## src/rtl/oled_spi_ctrl_pkg.sv

```systemverilog
// Shared definitions for the OLED SPI controller: FSM state encoding,
// default parameter values and a counter-width helper.
package oled_spi_ctrl_pkg;

   typedef enum logic [2:0] {
      OFF      = 3'd0,
      VDD_ON   = 3'd1,
      RST_LOW  = 3'd2,
      RST_HIGH = 3'd3,
      VBAT_ON  = 3'd4,
      READY    = 3'd5,
      SHIFT    = 3'd6,
      VBAT_OFF = 3'd7
   } state_t;

   localparam int unsigned DEF_WIDTH        = 8;
   localparam int unsigned DEF_CLK_DIV      = 4;
   localparam int unsigned DEF_POWER_DELAY  = 1000;
   localparam int unsigned DEF_RESET_CYCLES = 100;

   // Bits needed for a counter running 0 .. max_count-1 (never less than 1).
   function automatic int unsigned cnt_width(input int unsigned max_count);
      return (max_count > 1) ? $clog2(max_count) : 1;
   endfunction

endpackage

```

## src/rtl/oled_spi_shifter.sv

```systemverilog
// SPI mode-3 word shifter: SCLK generation and MSB-first bit output.
// Ports:
//   clock, reset  - clock and asynchronous active-low reset
//   start         - load data and begin a word (ignored while busy)
//   data          - word to shift
//   sclk          - serial clock, idles high
//   dout          - current bit; holds the last bit between words
//   done          - high during the final cycle of a word
module oled_spi_shifter
   import oled_spi_ctrl_pkg::*;
#(
   parameter int unsigned WIDTH   = DEF_WIDTH,
   parameter int unsigned CLK_DIV = DEF_CLK_DIV
) (
   input  logic             clock,
   input  logic             reset,
   input  logic             start,
   input  logic [WIDTH-1:0] data,
   output logic             sclk,
   output logic             dout,
   output logic             done
);

   localparam int unsigned DIV_W = cnt_width(CLK_DIV);
   localparam int unsigned BIT_W = cnt_width(WIDTH);
   localparam logic [DIV_W-1:0] DIV_LAST = DIV_W'(CLK_DIV - 1);
   localparam logic [BIT_W-1:0] BIT_LAST = BIT_W'(WIDTH - 1);

   logic [WIDTH-1:0] shreg;
   logic [DIV_W-1:0] div_cnt;
   logic [BIT_W-1:0] bit_cnt;
   logic             high_phase;
   logic             busy;
   logic             div_end;

   assign div_end = (div_cnt == DIV_LAST);
   assign done    = busy && high_phase && div_end && (bit_cnt == BIT_LAST);
   // The register is only shifted on a bit advance, so its MSB is the
   // current bit and keeps the last bit once the word finishes.
   assign dout    = shreg[WIDTH-1];

   always_ff @(posedge clock or negedge reset) begin
      if (!reset) begin
         shreg      <= '0;
         div_cnt    <= '0;
         bit_cnt    <= '0;
         high_phase <= 1'b0;
         busy       <= 1'b0;
         sclk       <= 1'b1;
      end else if (start && !busy) begin
         shreg      <= data;
         div_cnt    <= '0;
         bit_cnt    <= '0;
         high_phase <= 1'b0;
         busy       <= 1'b1;
         sclk       <= 1'b0;
      end else if (busy) begin
         if (!div_end) begin
            div_cnt <= div_cnt + 1'b1;
         end else begin
            div_cnt <= '0;
            if (!high_phase) begin
               high_phase <= 1'b1;
               sclk       <= 1'b1;
            end else if (bit_cnt == BIT_LAST) begin
               busy <= 1'b0;
            end else begin
               bit_cnt    <= bit_cnt + 1'b1;
               high_phase <= 1'b0;
               sclk       <= 1'b0;
               shreg      <= shreg << 1;
            end
         end
      end
   end

endmodule

```

## src/rtl/oled_spi_ctrl.sv

```systemverilog
// OLED panel controller: power/reset sequencing plus a word interface that
// serialises command/data words over SPI mode 3.
// Ports:
//   clock, reset            - clock and asynchronous active-low reset
//   in_enable               - 1 requests power-up, 0 power-down
//   in_valid/in_ready       - word handshake
//   in_data, in_isData      - word (MSB first) and D/C flag
//   out_oled_vdd/vbat       - supply enables, active-low
//   out_oled_reset          - panel reset, active-low
//   out_oled_clk/dout       - SCLK and MOSI
//   out_oled_isData         - D/C line, held from the last accepted word
//   out_oled_debug          - 1 while a word is shifting
//   out_powered             - 1 in READY or SHIFT
module oled_spi_ctrl
   import oled_spi_ctrl_pkg::*;
#(
   parameter int unsigned WIDTH        = DEF_WIDTH,
   parameter int unsigned CLK_DIV      = DEF_CLK_DIV,
   parameter int unsigned POWER_DELAY  = DEF_POWER_DELAY,
   parameter int unsigned RESET_CYCLES = DEF_RESET_CYCLES
) (
   input  logic             clock,
   input  logic             reset,
   input  logic             in_enable,
   input  logic             in_valid,
   output logic             in_ready,
   input  logic [WIDTH-1:0] in_data,
   input  logic             in_isData,
   output logic             out_oled_vdd,
   output logic             out_oled_vbat,
   output logic             out_oled_reset,
   output logic             out_oled_clk,
   output logic             out_oled_dout,
   output logic             out_oled_isData,
   output logic             out_oled_debug,
   output logic             out_powered
);

   localparam int unsigned DLY_MAX = (POWER_DELAY > RESET_CYCLES) ? POWER_DELAY : RESET_CYCLES;
   localparam int unsigned DLY_W   = cnt_width(DLY_MAX);
   localparam logic [DLY_W-1:0] PWR_LAST = DLY_W'(POWER_DELAY - 1);
   localparam logic [DLY_W-1:0] RST_LAST = DLY_W'(RESET_CYCLES - 1);

   state_t           state, state_next;
   logic [DLY_W-1:0] cnt, cnt_next;
   logic             off_req, off_req_next;
   logic             panel_rst;
   logic             is_data;
   logic             accept;
   logic             sh_done;

   always_comb begin
      state_next   = state;
      cnt_next     = cnt;
      off_req_next = off_req;
      accept       = 1'b0;
      case (state)
         OFF: begin
            if (in_enable) begin
               state_next = VDD_ON;
               cnt_next   = '0;
            end
         end
         VDD_ON, RST_LOW, RST_HIGH, VBAT_ON: begin
            if (!in_enable) begin
               state_next = VBAT_OFF;
               cnt_next   = '0;
            end else if (cnt == (((state == RST_LOW) || (state == RST_HIGH)) ? RST_LAST : PWR_LAST)) begin
               cnt_next = '0;
               case (state)
                  VDD_ON:   state_next = RST_LOW;
                  RST_LOW:  state_next = RST_HIGH;
                  RST_HIGH: state_next = VBAT_ON;
                  default:  state_next = READY;
               endcase
            end else begin
               cnt_next = cnt + 1'b1;
            end
         end
         READY: begin
            if (!in_enable) begin
               state_next = VBAT_OFF;
               cnt_next   = '0;
            end else if (in_valid) begin
               accept       = 1'b1;
               state_next   = SHIFT;
               off_req_next = 1'b0;
            end
         end
         SHIFT: begin
            // A power-down request seen at any point of the word is
            // remembered so the word still finishes before power-down.
            if (!in_enable) off_req_next = 1'b1;
            if (sh_done) begin
               cnt_next     = '0;
               off_req_next = 1'b0;
               state_next   = (off_req || !in_enable) ? VBAT_OFF : READY;
            end
         end
         VBAT_OFF: begin
            if (cnt == PWR_LAST) begin
               state_next = OFF;
               cnt_next   = '0;
            end else begin
               cnt_next = cnt + 1'b1;
            end
         end
         default: begin
            state_next = OFF;
            cnt_next   = '0;
         end
      endcase
   end

   always_ff @(posedge clock or negedge reset) begin
      if (!reset) begin
         state     <= OFF;
         cnt       <= '0;
         off_req   <= 1'b0;
         panel_rst <= 1'b0;
         is_data   <= 1'b0;
      end else begin
         state   <= state_next;
         cnt     <= cnt_next;
         off_req <= off_req_next;
         // Panel reset is released in RST_HIGH and stays as it was while
         // VBAT ramps down, so an early abort never pulses it high.
         panel_rst <= (state_next inside {RST_HIGH, VBAT_ON, READY, SHIFT}) ||
                      ((state_next == VBAT_OFF) && panel_rst);
         if (accept) is_data <= in_isData;
      end
   end

   oled_spi_shifter #(
      .WIDTH   (WIDTH),
      .CLK_DIV (CLK_DIV)
   ) u_shifter (
      .clock (clock),
      .reset (reset),
      .start (accept),
      .data  (in_data),
      .sclk  (out_oled_clk),
      .dout  (out_oled_dout),
      .done  (sh_done)
   );

   assign in_ready        = (state == READY) && in_enable;
   assign out_oled_vdd    = (state == OFF);
   assign out_oled_vbat   = !(state inside {VBAT_ON, READY, SHIFT});
   assign out_oled_reset  = panel_rst;
   assign out_oled_isData = is_data;
   assign out_oled_debug  = (state == SHIFT);
   assign out_powered     = (state == READY) || (state == SHIFT);

endmodule

```

## config.mk

```make
export PLATFORM = asap7
export DESIGN_NAME = oled_spi_ctrl
export DESIGN_NICKNAME = d
export VERILOG_FILES = /design/src/rtl/oled_spi_ctrl_pkg.sv /design/src/rtl/oled_spi_shifter.sv /design/src/rtl/oled_spi_ctrl.sv
export SDC_FILE = /design/constraint.sdc
export NUM_CORES = 1
export LEC_CHECK = 0
export ABC_AREA = 1
export BUFFER_PORTS_ARGS = -buffer_cell BUFx2_ASAP7_75t_R
export CAP_MARGIN = 25
export CORE_MARGIN = 1.2
export CORE_UTILIZATION = 54
export CORNER = WC
export CTS_CLUSTER_DIAMETER = 40
export DETAILED_ROUTE_END_ITERATION = 12
export GPL_TIMING_DRIVEN = 0
export PLACE_DENSITY = 0.9
export SLEW_MARGIN = 20
export SYNTH_ARGS = -nofsm -noshare
export SYNTH_HDL_FRONTEND = slang
export SYNTH_HIERARCHICAL = 1
export SYNTH_MINIMUM_KEEP_SIZE = 0
export SYNTH_SLANG_ARGS = --single-unit
```

## constraint.sdc

```tcl
# times in ps, capacitances in fF
create_clock -name clock -period 560 [get_ports clock]
set_clock_uncertainty 5 [all_clocks]
set_input_delay 168 -clock clock [delete_from_list [all_inputs] [get_ports clock]]
set_output_delay 168 -clock clock [all_outputs]
set_load 0.5 [all_outputs]
```

[After elaboration in Yosys (flattened, before gate mapping)]
Cells that the tools add are included.
Storage, ports and cells
  bits in latches: 0
  memory bits (writable): 0
  register bits after elaboration: 32
  logic and storage cells: 118
  bits in read-only memories: 0
  input port bits: 13
  memories kept: 0
  output and inout port bits: 9
Operators by class
  eq/ne operators: 24
  bitwise operators: 0
  reduce and logical (&&, ||, !) cells: 26
  $add $sub $neg: 3
  div/mod/pow operators: 0
  order comparisons: 0
  shifts and indexed selects: 0
  muxes and demuxes: 54
  $mul: 0
Operators by type and width (number)
  $mux 10: 7
  $pmux 10 s5: 1
  $mux 8: 5
  $mux 3: 12
  $eq 3x3->1 const B: 9
  $mux 1: 22
  $pmux 3 s5: 1
  $add 10x1->10 const B: 1
  $eq 10x10->1: 1
  $eq 10x10->1 const B: 1
  $eq 3x2->1 const B: 3
  $pmux 3 s3: 1
  $mux 2: 4
  $ne 2x2->1 const B: 4
  $reduce_and 4->1: 2
  $reduce_bool 2->1: 4
  $logic_and 1x1->1: 6
  $reduce_and 3->1: 2
  $logic_or 1x1->1: 4
  $ne 2x1->1 const B: 2
  $reduce_bool 4->1: 1
  $reduce_or 4->1: 1
  $add 3x1->3 const B: 1
  $eq 3x1->1 const B: 1
  other kinds (9): 11

[Depth between registers and ports, before layout]
Gate-level depths: netlist of the first run.
  depth in word-level cells: 10
  depth in mapped cells: 14
  mapped depth without buffers: 12

[By module]
Netlist of the first run, hierarchy kept.
Modules (own cells, without submodules)
  oled_spi_ctrl: cells each 162, area an instance 20.616 µm², instances 1, seq. area each 6.065 µm²
  oled_spi_shifter: cells each 102, area an instance 14.478 µm², instances 1, seq. area each 6.065 µm²

[Least setup slack after synthesis of the first run]
No wires, ideal clock.
  path kind: input to register
  start: input in_enable
  end: register u_shifter.shreg[3]
  stages on the path: 10
  path buffers: 3
  required time: 518.2 ps
  path slack: -9.8 ps
  data arrival time: 528.0 ps
  library setup time: 36.8 ps
  cell sequence: BUFx2 -> AND3x1 -> BUFx3 -> AND2x2 -> BUFx4f -> NAND2x2 -> INVx4 -> AOI21x1 -> NOR2x1 -> NOR2x1
Between the ends
  cells in the longest elaborated chain, start to end: 5
  elaborated cells on any way between the ends: 9
  those cells by class: eq/ne: 1; mux: 3; reduce/logical: 5
RTL lines
  start: declaration: line oled_spi_ctrl.sv:24  | input logic in_enable,
  $mux 1 (*): line oled_spi_ctrl.sv:81  | if (!in_enable) begin
  $mux 1 (*): line oled_spi_ctrl.sv:57  | case (state)
  via accept: line oled_spi_ctrl.sv:49  | logic accept;
  $logic_and 1x1->1 (*): line oled_spi_shifter.sv:50  | end else if (start && !busy) begin
  $ne 2x1->1 (no line) / $reduce_bool 2->1 (equally long branches)
  $reduce_and 4->1 (no line)
  end signal: assignment: line oled_spi_shifter.sv:51  | shreg <= data;
  end signal: assignment: line oled_spi_shifter.sv:71  | shreg <= shreg << 1;
  end: declaration: line oled_spi_shifter.sv:29  | logic [WIDTH-1:0] shreg;
The timed path passes the listed nets; every way through them passes the cells marked *.
A chain may end at the register's enable or synchronous reset.

[Worst setup path after layout of the first run]
  start: register state[0]
  end: output out_powered
Between the ends
  cells in the longest elaborated chain, start to end: 2
  elaborated cells on any way between the ends: 3
  those cells by class: eq/ne: 2; reduce/logical: 1
RTL lines
  start: declaration: line oled_spi_ctrl.sv:44  | state_t state, state_next;
  start signal: assignment: line oled_spi_ctrl.sv:123  | state <= state_next;
  $eq 3x3->1: line oled_spi_ctrl.sv:153  | assign out_powered = (state == READY) || (state == SHIFT);
  $logic_or 1x1->1 (*): line oled_spi_ctrl.sv:153
  end: declaration: line oled_spi_ctrl.sv:36  | output logic out_powered
Every way passes the cells marked *; elsewhere a longest branch is shown, timed or not.

==> out/qor.yml, run 1 <==
clock_tree:
  clk_pin_slew_worst_paths_ps: 49
  cts.path.max_buffers: 2
  cts_tree: "done"
  h-tree-depth: 2
  numCtsBuffers: 5
  cts_root_buf: "BUFx2"
  cts_sinks: 32
  clk_latency_ps: 75
synth:
  yosysTopAreaCellShare_pct: 34.57
  synth.largest_area_cell: "DFFASRHQNx1"
  ys_seq_area_share_pct: 34.57
  syn_area_um2: 35.09
  ys_ff_latch: 32
  ys.flop_type: "DFFASRHQNx1"
  ys_async_sr_fraction_pct: 100.0
  syn_area_per_cell_um2: 0.1329
  netlist_instances: 264
  yosys_warnings: 33
  synth_cell_types: 32
  synth_area_leaders: "DFFASRHQNx1, NAND2x1, OAI21x1"
route:
  drc: 0
  detail_route.first_pass.iterations: 4
  routed-wl-m4_um: 37
  wl_m3_um: 297
  vias_per_cell: 5.933
  routed_wl_um: 555
  wl_m2_um: 203
  num_vias: 2314
  wl_per_cell_um: 1.423
  postRouteAntennaNets: 0
  dr.first_iter.drc_count: 28
  top_layer_used: "M5"
timing:
  finalHoldViolations: 0
  slew_headroom_pct: 31.93
  fin_hold_ws_ps: 83.49
  worst_pin_slew_ps: 217.8
  setup_ws_ps: 16.83
  period_needed_ps: 543.2
  final_max_slew_viol_count: 0
  setup_viol: 0
  tns_ps: 0
  rsz0062_at_grt: "yes"
  fmax_ghz: 1.841
  period_share_pct: 97.00
power:
  finalPower_mw: 0.07711
  leakagePower_nw: 553.0
  p_per_area_nw_per_um2: 1862
  ir_worst_vdd_mv: 0.8199
worst_setup_path:
  cp_data_required_time_ps: 387
  crit_path_max_fanout: 4
  start_kind: "register"
  cp-end-kind: "primary output"
  reg2reg_setup_slack_ps: 27
  worstPathCellList: "INVx1 > NAND2x1 > AND3x1 > BUFx4f > BUFx2"
  slowest_delay_ps: 113
  worst_path_max_delay_cell: "DFFASRHQNx1"
  critPathKind: "register to primary output"
  arrival_ps: 370
placed_design:
  dp_worst_setup_slack_ps: -35.77
  hpwl_um: 434.9
  gp_congestion: 0.5541
  dp.cells: 372
  postPlaceCellArea_um2: 39.77
  port_buffers: 20
global_routing:
  grt_usage_pct: 6.499
  grt_overflow_total: 0
  grt_pass1_vias: 2205
  grt_max_degree: 33
  grt_pass1_wl_um: 942
floorplan:
  io-pin-count: 22
  dieArea_um2: 109.4
  die_w_um: 10.46
  die_h_um: 10.46
  start_util_pct: 56.08
  row_count: 29
  core_um2: 62.58
cells_and_area:
  nets: 344
  fin_cells: 390
  drive_gt1_share_pct: 28.92
  final_cell_area_um2: 41.41
  area_growth_pct: 17.99
  antenna_cells: 0
  fin_util_pct: 66.17
job:
  max_cap_viol_count: 0
hold_path:
  hold_class: "register to register"
status:
  status: "completed"
[layout by cell type (no fill, tap or decap), drive strengths merged, types with 7 or more instances in the layout]
cell	n
INV	51
OAI21	21
NAND3	12
BUF	47
AO21	10
DFFASRHQN	32
NAND2	36
AND2	14
TIEHI	32
NOR2	22
XOR2	7
AOI21	18
OA21	7
AND3	12
[cell usage after synthesis (3+ instances only)]
master        n
INVx2         5
AND2x2       13
OA21x2        7
XOR2x2        7
NAND2x1      30
NOR2x1       20
OAI21x1      21
AOI21x1      18
BUFx6f        3
NAND3x1      12
OAI22x1       5
AO21x1        9
AND3x1       10
NAND2x2       6
INVx1        41
DFFASRHQNx1  32
[timing repair]
item	in CTS	in global routing
setup buffers	3	7
pin swaps	0	0
hold buffers	0	0
setup endpoints to repair	10	3
cloned	0	0
resized for setup	0	0
[metal layers]
layer | vias to the layer above | global-route usage (%)
M1 | 930 | -
M7 | - | 0
M6 | 0 | 0
M2 | 1261 | 13.34
M4 | 18 | 1.717
M5 | 0 | 1.819
M3 | 105 | 14.42
[cell type report]
type	count	area, um^2
inverters	50	2.537
tie cells	32	1.400
fillers	312	21.17
repair buffers	30	2.304
multi-input cells	170	18.97
plain buffers	10	1.589
clock buffers	7	0.7144
flip-flops and latches	32	12.13
clock inverters	1	0.07290
well taps	58	1.691
[report_power, final]
| part | switching [mW] | internal (mW) |
|---|---|---|
| logic | 0.00318 | 0.000992 |
| clock network | 0.0179 | 0.0171 |
| registers | 0 | 0.0374 |
[final timing paths]
path,end,cells after the start,from
setup / recovery,out_powered,5,state[0]$_DFF_PN0_
hold / removal,u_shifter/shreg[0]$_DFFE_PN0P_,1,u_shifter/shreg[0]$_DFFE_PN0P_
setup reg to reg,u_shifter/shreg[7]$_DFFE_PN0P_,10,state[0]$_DFF_PN0_
hold reg to reg,u_shifter/shreg[0]$_DFFE_PN0P_,1,u_shifter/shreg[0]$_DFFE_PN0P_
max in group asynchronous,u_shifter/sclk$_DFFE_PN1P_,1,reset
min in group asynchronous,u_shifter/shreg[4]$_DFFE_PN0P_,1,reset
[worst max-delay path: cells and delay by family, from the launching register on]
kind	cells	cell delay [ps]
DFF	1	113
buffers and inverters	3	94
and+or+nand+nor	2	88
[registers in the layout, summed over array words and instances (netlist names)]
register,count
off_req,1
out_oled_reset,1
out_oled_isData,1
u_shifter/shreg,8
u_shifter/div_cnt,2
u_shifter/busy,1
cnt,10
state,3
u_shifter/high_phase,1
u_shifter/sclk,1
u_shifter/bit_cnt,3
[logic make-up (layout without fill, tap and decap cells)]
kind of cell	after synthesis	in the layout	share of synthesized area [%]
buf+inv	60	98	11.30
compound gates	63	63	20.69
other cells	2	32	0.2493
simple gates	100	100	30.00
flops	32	32	34.57
xor+xnor	7	7	3.199
Note: power is estimated with default switching activity, not from simulation.
==> inputs of run 2 (changes only) <==
CTS_BUF_LIST = BUFx8_ASAP7_75t_R BUFx16f_ASAP7_75t_R   (was not set)
==> run 2 against run 1 <==
Effect of this change:
- worst setup slack improved by 3.2 ps
- die area unchanged
- worst hold slack better by 0.63 ps
- core utilization grew 0.28 points
- routed wire length grew 1.1%
==> out/qor.yml, run 2 (synthesis gave the netlist of run 1 again) <==
floorplan:
  die_h_um: 10.46  # unchanged
  io-pin-count: 22  # unchanged
  dieArea_um2: 109.4  # unchanged
  row_count: 29  # unchanged
  core_um2: 62.58  # unchanged
  die_w_um: 10.46  # unchanged
  start_util_pct: 56.08  # unchanged
worst_setup_path:
  crit_path_max_fanout: 10  # +6
  r2r-start: "u_shifter/busy$_DFF_PN0_"
  worst_path_max_delay_cell: "DFFASRHQNx1"
  regToRegEndpoint: "cnt[2]$_DFFE_PN0P_"
  worstPathCellList: "BUFx6f > NOR2x2 > NAND2x2 > INVx2 > AND3x1 > BUFx2 > INVx1 > AND2x2 > NOR3x1 > BUFx6f > NAND2x1 > NAND2x1 > AND3x4"
  crit_cells: 13  # +8
  crit_path_end: "cnt[2]$_DFFE_PN0P_"
  arrival_ps: 572  # +202 ps
  r2r_cells: 13  # +3
  crit_path_start: "u_shifter/busy$_DFF_PN0_"
  cp-end-kind: "register"
  cp_num_buf_inv: 5  # +2
  critPathKind: "register to register"
  crit_family: "simple AND/OR/NAND/NOR gates"
  reg2reg_setup_slack_ps: 20  # -7 ps
  cp_data_required_time_ps: 592  # +205 ps
  start_kind: "register"
  slowest_delay_ps: 96  # -17 ps
power:
  comb_power_share_pct: 4.9  # -1.1 points
  power.internal_mw: 0.07237  # +31%
  p_per_area_nw_per_um2: 2289  # +23%
  switching_share_pct: 23.39  # -4.0 points
  leakagePower_nw: 555.6  # +0.47%
  pwr-share-clk_pct: 55.4  # +10 points
  seqPwrFrac_pct: 39.8  # -8.8 points
  power_switching_mw: 0.02226  # +5.4%
  ir_worst_vdd_mv: 1.358  # +66%
timing:
  rsz0062_at_grt: "no"
  fmax_ghz: 1.852  # +0.59%
  slew_headroom_pct: 31.65  # -0.28 points
  fin_hold_ws_ps: 84.12  # +0.6338 ps
  period_share_pct: 96.43  # -0.56 points
  setup_ws_ps: 19.99  # +3.163 ps
  period_needed_ps: 540.0  # -3.163 ps
  worst_pin_slew_ps: 218.7  # +0.8985 ps
  final_max_slew_viol_count: 0  # unchanged
  setup_viol: 0  # unchanged
  finalHoldViolations: 0  # unchanged
clock_tree:
  h-tree-depth: 2  # unchanged
  cts_tree: "done"
  cts_sinks: 32  # unchanged
  numCtsBuffers: 5  # unchanged
  holdBufCountCts: 0  # unchanged
  cts_root_buf: "BUFx8"
  clk_latency_ps: 66  # -9 ps
  clk_pin_slew_worst_paths_ps: 21  # -28 ps
  cts.path.max_buffers: 2  # unchanged
cells_and_area:
  multi_input_area_um2: 18.97  # unchanged
  fin_cells: 386  # -1.0%
  final_cell_mix: "INVx1, DFFASRHQNx1, TIEHIx1"
  top_regs: "cnt (10), u_shifter/shreg (8)"
  final_common_cell: "INVx1"
  drive_gt1_share_pct: 28.05  # -0.87 points
  largest_register: "cnt"
  area_growth_pct: 18.49
  num-fill-cells: 313  # +0.32%
  nets: 340  # -1.2%
  fin_util_pct: 66.45  # +0.28 points
  antenna_cells: 0  # unchanged
  largest_reg_flops: 10  # unchanged
  regArea_um2: 12.13  # unchanged
global_routing:
  grt_max_degree: 33  # unchanged
  grt_pass1_wl_um: 960  # +1.9%
  grt_usage_pct: 6.674  # +0.17 points
  grt_overflow_total: 0  # unchanged
  grt_pass1_vias: 2220  # +0.68%
route:
  dr.first_iter.drc_count: 51  # +82%
  num_vias: 2280  # -1.5%
  wl_per_cell_um: 1.453  # +2.1%
  drc: 0  # unchanged
  detail_route.first_pass.iterations: 4  # unchanged
  routed_wl_um: 561  # +1.1%
  postRouteAntennaNets: 0  # unchanged
  vias_per_cell: 5.907  # -0.45%
placed_design:
  dp.cells: 372  # unchanged
  dp_worst_setup_slack_ps: -35.77  # unchanged
  port_buffers: 20  # unchanged
  hpwl_um: 434.9  # unchanged
  gp_congestion: 0.5541  # unchanged
status:
  status: "completed"
hold_path:
  hold_class: "register to register"
job:
  max_cap_viol_count: 0  # unchanged
run 2: cell types whose count changed in the layout (fill, tap and decap cells not counted):
cell	change
BUFx2	-6
BUFx3	-3
BUFx8	+5
run 2: per-stage QoR:
step	setup TNS, ps	cell area (um^2)	power, mW
after floorplan	0	36.63	0.04095
after global placement	-181.5	39.77	0.04324
after detailed placement	-237.2	39.77	0.04329
after CTS	0	41.29	0.09573
after global routing	0	41.58	0.09842
final	0	41.58	0.09518
run 2: what timing repair did:
item,in CTS,in global routing
setup buffers,2,4
gates cloned,0,0
resized for setup,0,0
endpoints found under the hold margin,0,0
setup endpoints to repair,7,3
run 2: metal layers:
metal / global-route usage [%] / vias to the layer above / wire [um] / part of all wire, %
M7: 0 / - / 0 / 0
M6: 0 / 0 / 0 / 0
M5: 1.933 / 0 / 16 / 2.9
M4: 1.936 / 18 / 36 / 6.4
M3: 14.87 / 101 / 304 / 54
M2: 13.42 / 1239 / 203 / 36
M1: - / 922 / - / -
run 2: worst min path at each step:
stage,end,cells past startpoint,start
after global placement,cnt[9]$_DFFE_PN0P_,1,cnt[9]$_DFFE_PN0P_
after detailed placement,cnt[9]$_DFFE_PN0P_,1,cnt[9]$_DFFE_PN0P_
after CTS,cnt[9]$_DFFE_PN0P_,1,cnt[9]$_DFFE_PN0P_
after floorplan,cnt[9]$_DFFE_PN0P_,1,cnt[9]$_DFFE_PN0P_
final,u_shifter/shreg[0]$_DFFE_PN0P_,1,u_shifter/shreg[0]$_DFFE_PN0P_
after global routing,cnt[9]$_DFFE_PN0P_,1,cnt[9]$_DFFE_PN0P_
run 2: worst register-to-register path, stage by stage, from the launching register on:
cell and delay [ps]:
DFFASRHQNx1 96, BUFx6f 38, NOR2x2 25, NAND2x2 25, INVx2 30, AND3x1 43
BUFx2 35, INVx1 18, AND2x2 36, NOR3x1 24, BUFx6f 43, NAND2x1 27
NAND2x1 23, AND3x4 43
run 2: layout make-up:
class | count | area share (%)
plain buffers | 10 | 3.822
tie cells | 32 | 3.366
inverters | 50 | 6.101
multi-input cells | 170 | 45.62
flip-flops and latches | 32 | 29.17
well taps | 58 | 4.067
clock inverters | 1 | 0.1753
repair buffers | 26 | 4.734
clock buffers | 7 | 2.945
run 2: power by group through the flow:
stage          clock network [mW]  logic (mW)  registers (mW)
2_1_floorplan                   0     0.00224          0.0387
3_3_place_gp                    0     0.00452          0.0387
3_5_place_dp                    0     0.00456          0.0387
4_1_cts                    0.0533     0.00457          0.0379
5_1_grt                    0.0556     0.00501          0.0378
6_report                   0.0527     0.00463          0.0379
==> inputs of run 3 (changes only) <==
GPL_TIMING_DRIVEN = 1   (was 0)
==> run 3 against run 2 <==
Effect of this change:
- critical path depth down 9
- non-clock buffer count decreased by 3
- total power fell by 4.9%
==> out/qor.yml, run 3 (synthesis gave the netlist of run 1 again) <==
worst_setup_path:
  critPathKind: "register to primary output"
  crit_path_start: "state[0]$_DFF_PN0_"
  crit_family: "flip-flops"
  arrival_ps: 359  # -213 ps
  cp_data_required_time_ps: 387  # -205 ps
  start_kind: "register"
  reg2reg_setup_slack_ps: 35  # +15 ps
  slowest_delay_ps: 112  # +16 ps
  crit_cells: 4  # -9
  worstPathCellList: "INVx1 > NAND2x1 > AND3x1 > BUFx2"
  cp_num_buf_inv: 2  # -3
  worst_path_max_delay_cell: "DFFASRHQNx1"
  cp-end-kind: "primary output"
  r2r-start: "u_shifter/div_cnt[0]$_DFFE_PN0P_"
  crit_path_max_fanout: 5  # -5
  r2r_cells: 10  # -3
floorplan:
  row_count: 29  # unchanged
  io-pin-count: 22  # unchanged
  dieArea_um2: 109.4  # unchanged
  start_util_pct: 56.08  # unchanged
  core_um2: 62.58  # unchanged
  die_w_um: 10.46  # unchanged
  die_h_um: 10.46  # unchanged
global_routing:
  grt_pass1_vias: 2296  # +3.4%
  top_usage_layer: "M3"
  grt_pass1_wl_um: 1000  # +4.2%
  grtUsagem4_pct: 2.083  # +0.15 points
  grt_use_m2_pct: 14.23  # +0.81 points
  m3_usage_pct: 15.04  # +0.17 points
  grt_overflow_total: 0  # unchanged
  grt_max_degree: 27  # -18%
  grt_usage_pct: 6.888  # +0.21 points
placed_design:
  gp_congestion: 0.5815  # +4.9%
  hpwl_um: 464.9  # +6.9%
  port_buffers: 21  # +5.0%
  dp.cells: 372  # unchanged
cells_and_area:
  final_cell_mix: "INVx1, DFFASRHQNx1, TIEHIx1"
  num-fill-cells: 300  # -4.2%
  antenna_cells: 0  # unchanged
  largest_reg_flops: 10  # unchanged
  largest_register: "cnt"
  fin_cells: 383  # -0.78%
  top_regs: "cnt (10), u_shifter/shreg (8)"
  area_growth_pct: 15.46
  final_common_cell: "INVx1"
  drive_gt1_share_pct: 27.69  # -0.36 points
  fin_util_pct: 64.75  # -1.7 points
  nets: 337  # -0.88%
timing:
  final_max_slew_viol_count: 0  # unchanged
  finalHoldViolations: 0  # unchanged
  setup_viol: 0  # unchanged
  fmax_ghz: 1.880  # +1.5%
  period_needed_ps: 531.9  # -8.144 ps
  slew_headroom_pct: 43.13  # +11 points
  worst_pin_slew_ps: 182.0  # -36.73 ps
  rsz0062_at_grt: "no"
  period_share_pct: 94.98  # -1.5 points
status:
  status: "completed"
clock_tree:
  numCtsBuffers: 5  # unchanged
  holdBufCountCts: 0  # unchanged
  cts_tree: "done"
  h-tree-depth: 2  # unchanged
  cts_root_buf: "BUFx8"
  clk_pin_slew_worst_paths_ps: 21  # about the same
  clk_latency_ps: 66  # about the same
  cts.path.max_buffers: 2  # unchanged
  cts_sinks: 32  # unchanged
hold_path:
  hold_class: "register to register"
  hold_depth: 1  # unchanged
  hp-start: "u_shifter/shreg[0]$_DFFE_PN0P_"
power:
  leakagePower_nw: 501.1  # -9.8%
  p_per_area_nw_per_um2: 2234  # -2.4%
  ir_worst_vdd_mv: 0.8547  # -37%
route:
  routed-wl-m4_um: 42  # +17%
  wl_m3_um: 323  # +6.3%
  routed_wl_um: 595  # +6.1%
  dr.first_iter.drc_count: 24  # -53%
  postRouteAntennaNets: 0  # unchanged
  drc: 0  # unchanged
  wl_m2_um: 212  # +4.4%
  detail_route.first_pass.iterations: 4  # unchanged
  num_vias: 2395  # +5.0%
  vias_per_cell: 6.253  # +5.9%
  wl_per_cell_um: 1.554  # +6.9%
job:
  max_cap_viol_count: 0  # unchanged
run 3: changes by cell type in the layout (fill, tap and decap cells not counted):
cell     before  now
INVx2         5    7
BUFx12f       3    0
BUFx6f        4    1
BUFx8         7    6
NOR3x1        2    1
NOR3x2        0    1
BUFx3         2    1
BUFx2        26   31
BUFx4f        1    0
INVx3         2    1
run 3: path summary, 6_finish.rpt:
path	endpoint
max in group asynchronous	u_shifter/bit_cnt[1]$_DFFE_PN0P_
min in group asynchronous	u_shifter/shreg[1]$_DFFE_PN0P_
worst max register to register	cnt[4]$_DFFE_PN0P_
worst max-delay path	out_powered
worst min register to register	u_shifter/shreg[0]$_DFFE_PN0P_
worst min-delay path	u_shifter/shreg[0]$_DFFE_PN0P_
run 3: final cells by class:
cell class	instances	area, um^2	area share [%]
clock buffer	6	1.050	2.591
clock inverter	2	0.1166	0.2879
inverter	50	2.537	6.261
multi-input combinational	170	19.10	47.14
sequential	32	12.13	29.94
tap	58	1.691	4.174
tie	32	1.400	3.454
timing repair buffer	33	2.493	6.153
run 3: through the flow:
stage / area [um^2] / TNS, ps / worst slack, ps / power [mW] / hold WS (ps)
global route: 40.52 / 0 / 18.23 / 0.09292 / 89.96
detailed placement: 38.91 / -8.246 / -8.138 / 0.04340 / 85.86
global placement: 38.91 / -3.503 / -3.503 / 0.04336 / 84.28
finish: 40.52 / 0 / 28.14 / 0.09050 / 86.49
floorplan: 36.63 / 0 / 5.713 / 0.04095 / 78.96
CTS: 40.08 / 0 / 4.708 / 0.09076 / 86.55
run 3: worst register-to-register path, stage by stage (launching register included):
cell         delay (ps)
DFFASRHQNx1         113
NOR2x2               36
NAND2x2              24
INVx2                30
AND3x1               60
INVx1                27
AND2x2               44
NOR3x2               36
AND3x1               57
XOR2x2               37
AND2x2               28
run 3: routing by layer:
metal / up-vias / part of all wire, %
M1: 915 / -
M2: 1357 / 36
M3: 106 / 54
M4: 17 / 7.1
M5: 0 / 2.7
M6: 0 / 0
M7: - / 0
run 3: power by group:
| part | total, mW | switching, mW | leakage [nW] | internal [mW] |
|---|---|---|---|---|
| registers | 0.0378 | 0 | 79.7 | 0.0378 |
| logic | 0.00481 | 0.00331 | 400 | 0.00110 |
| clock network | 0.0478 | 0.0188 | 21.2 | 0.0291 |
run 3: timing repair:
action,in CTS,in global routing
endpoints found under the setup margin,0,4
gates resized for setup,0,2
hold endpoints to repair,0,0
setup buffers,0,3
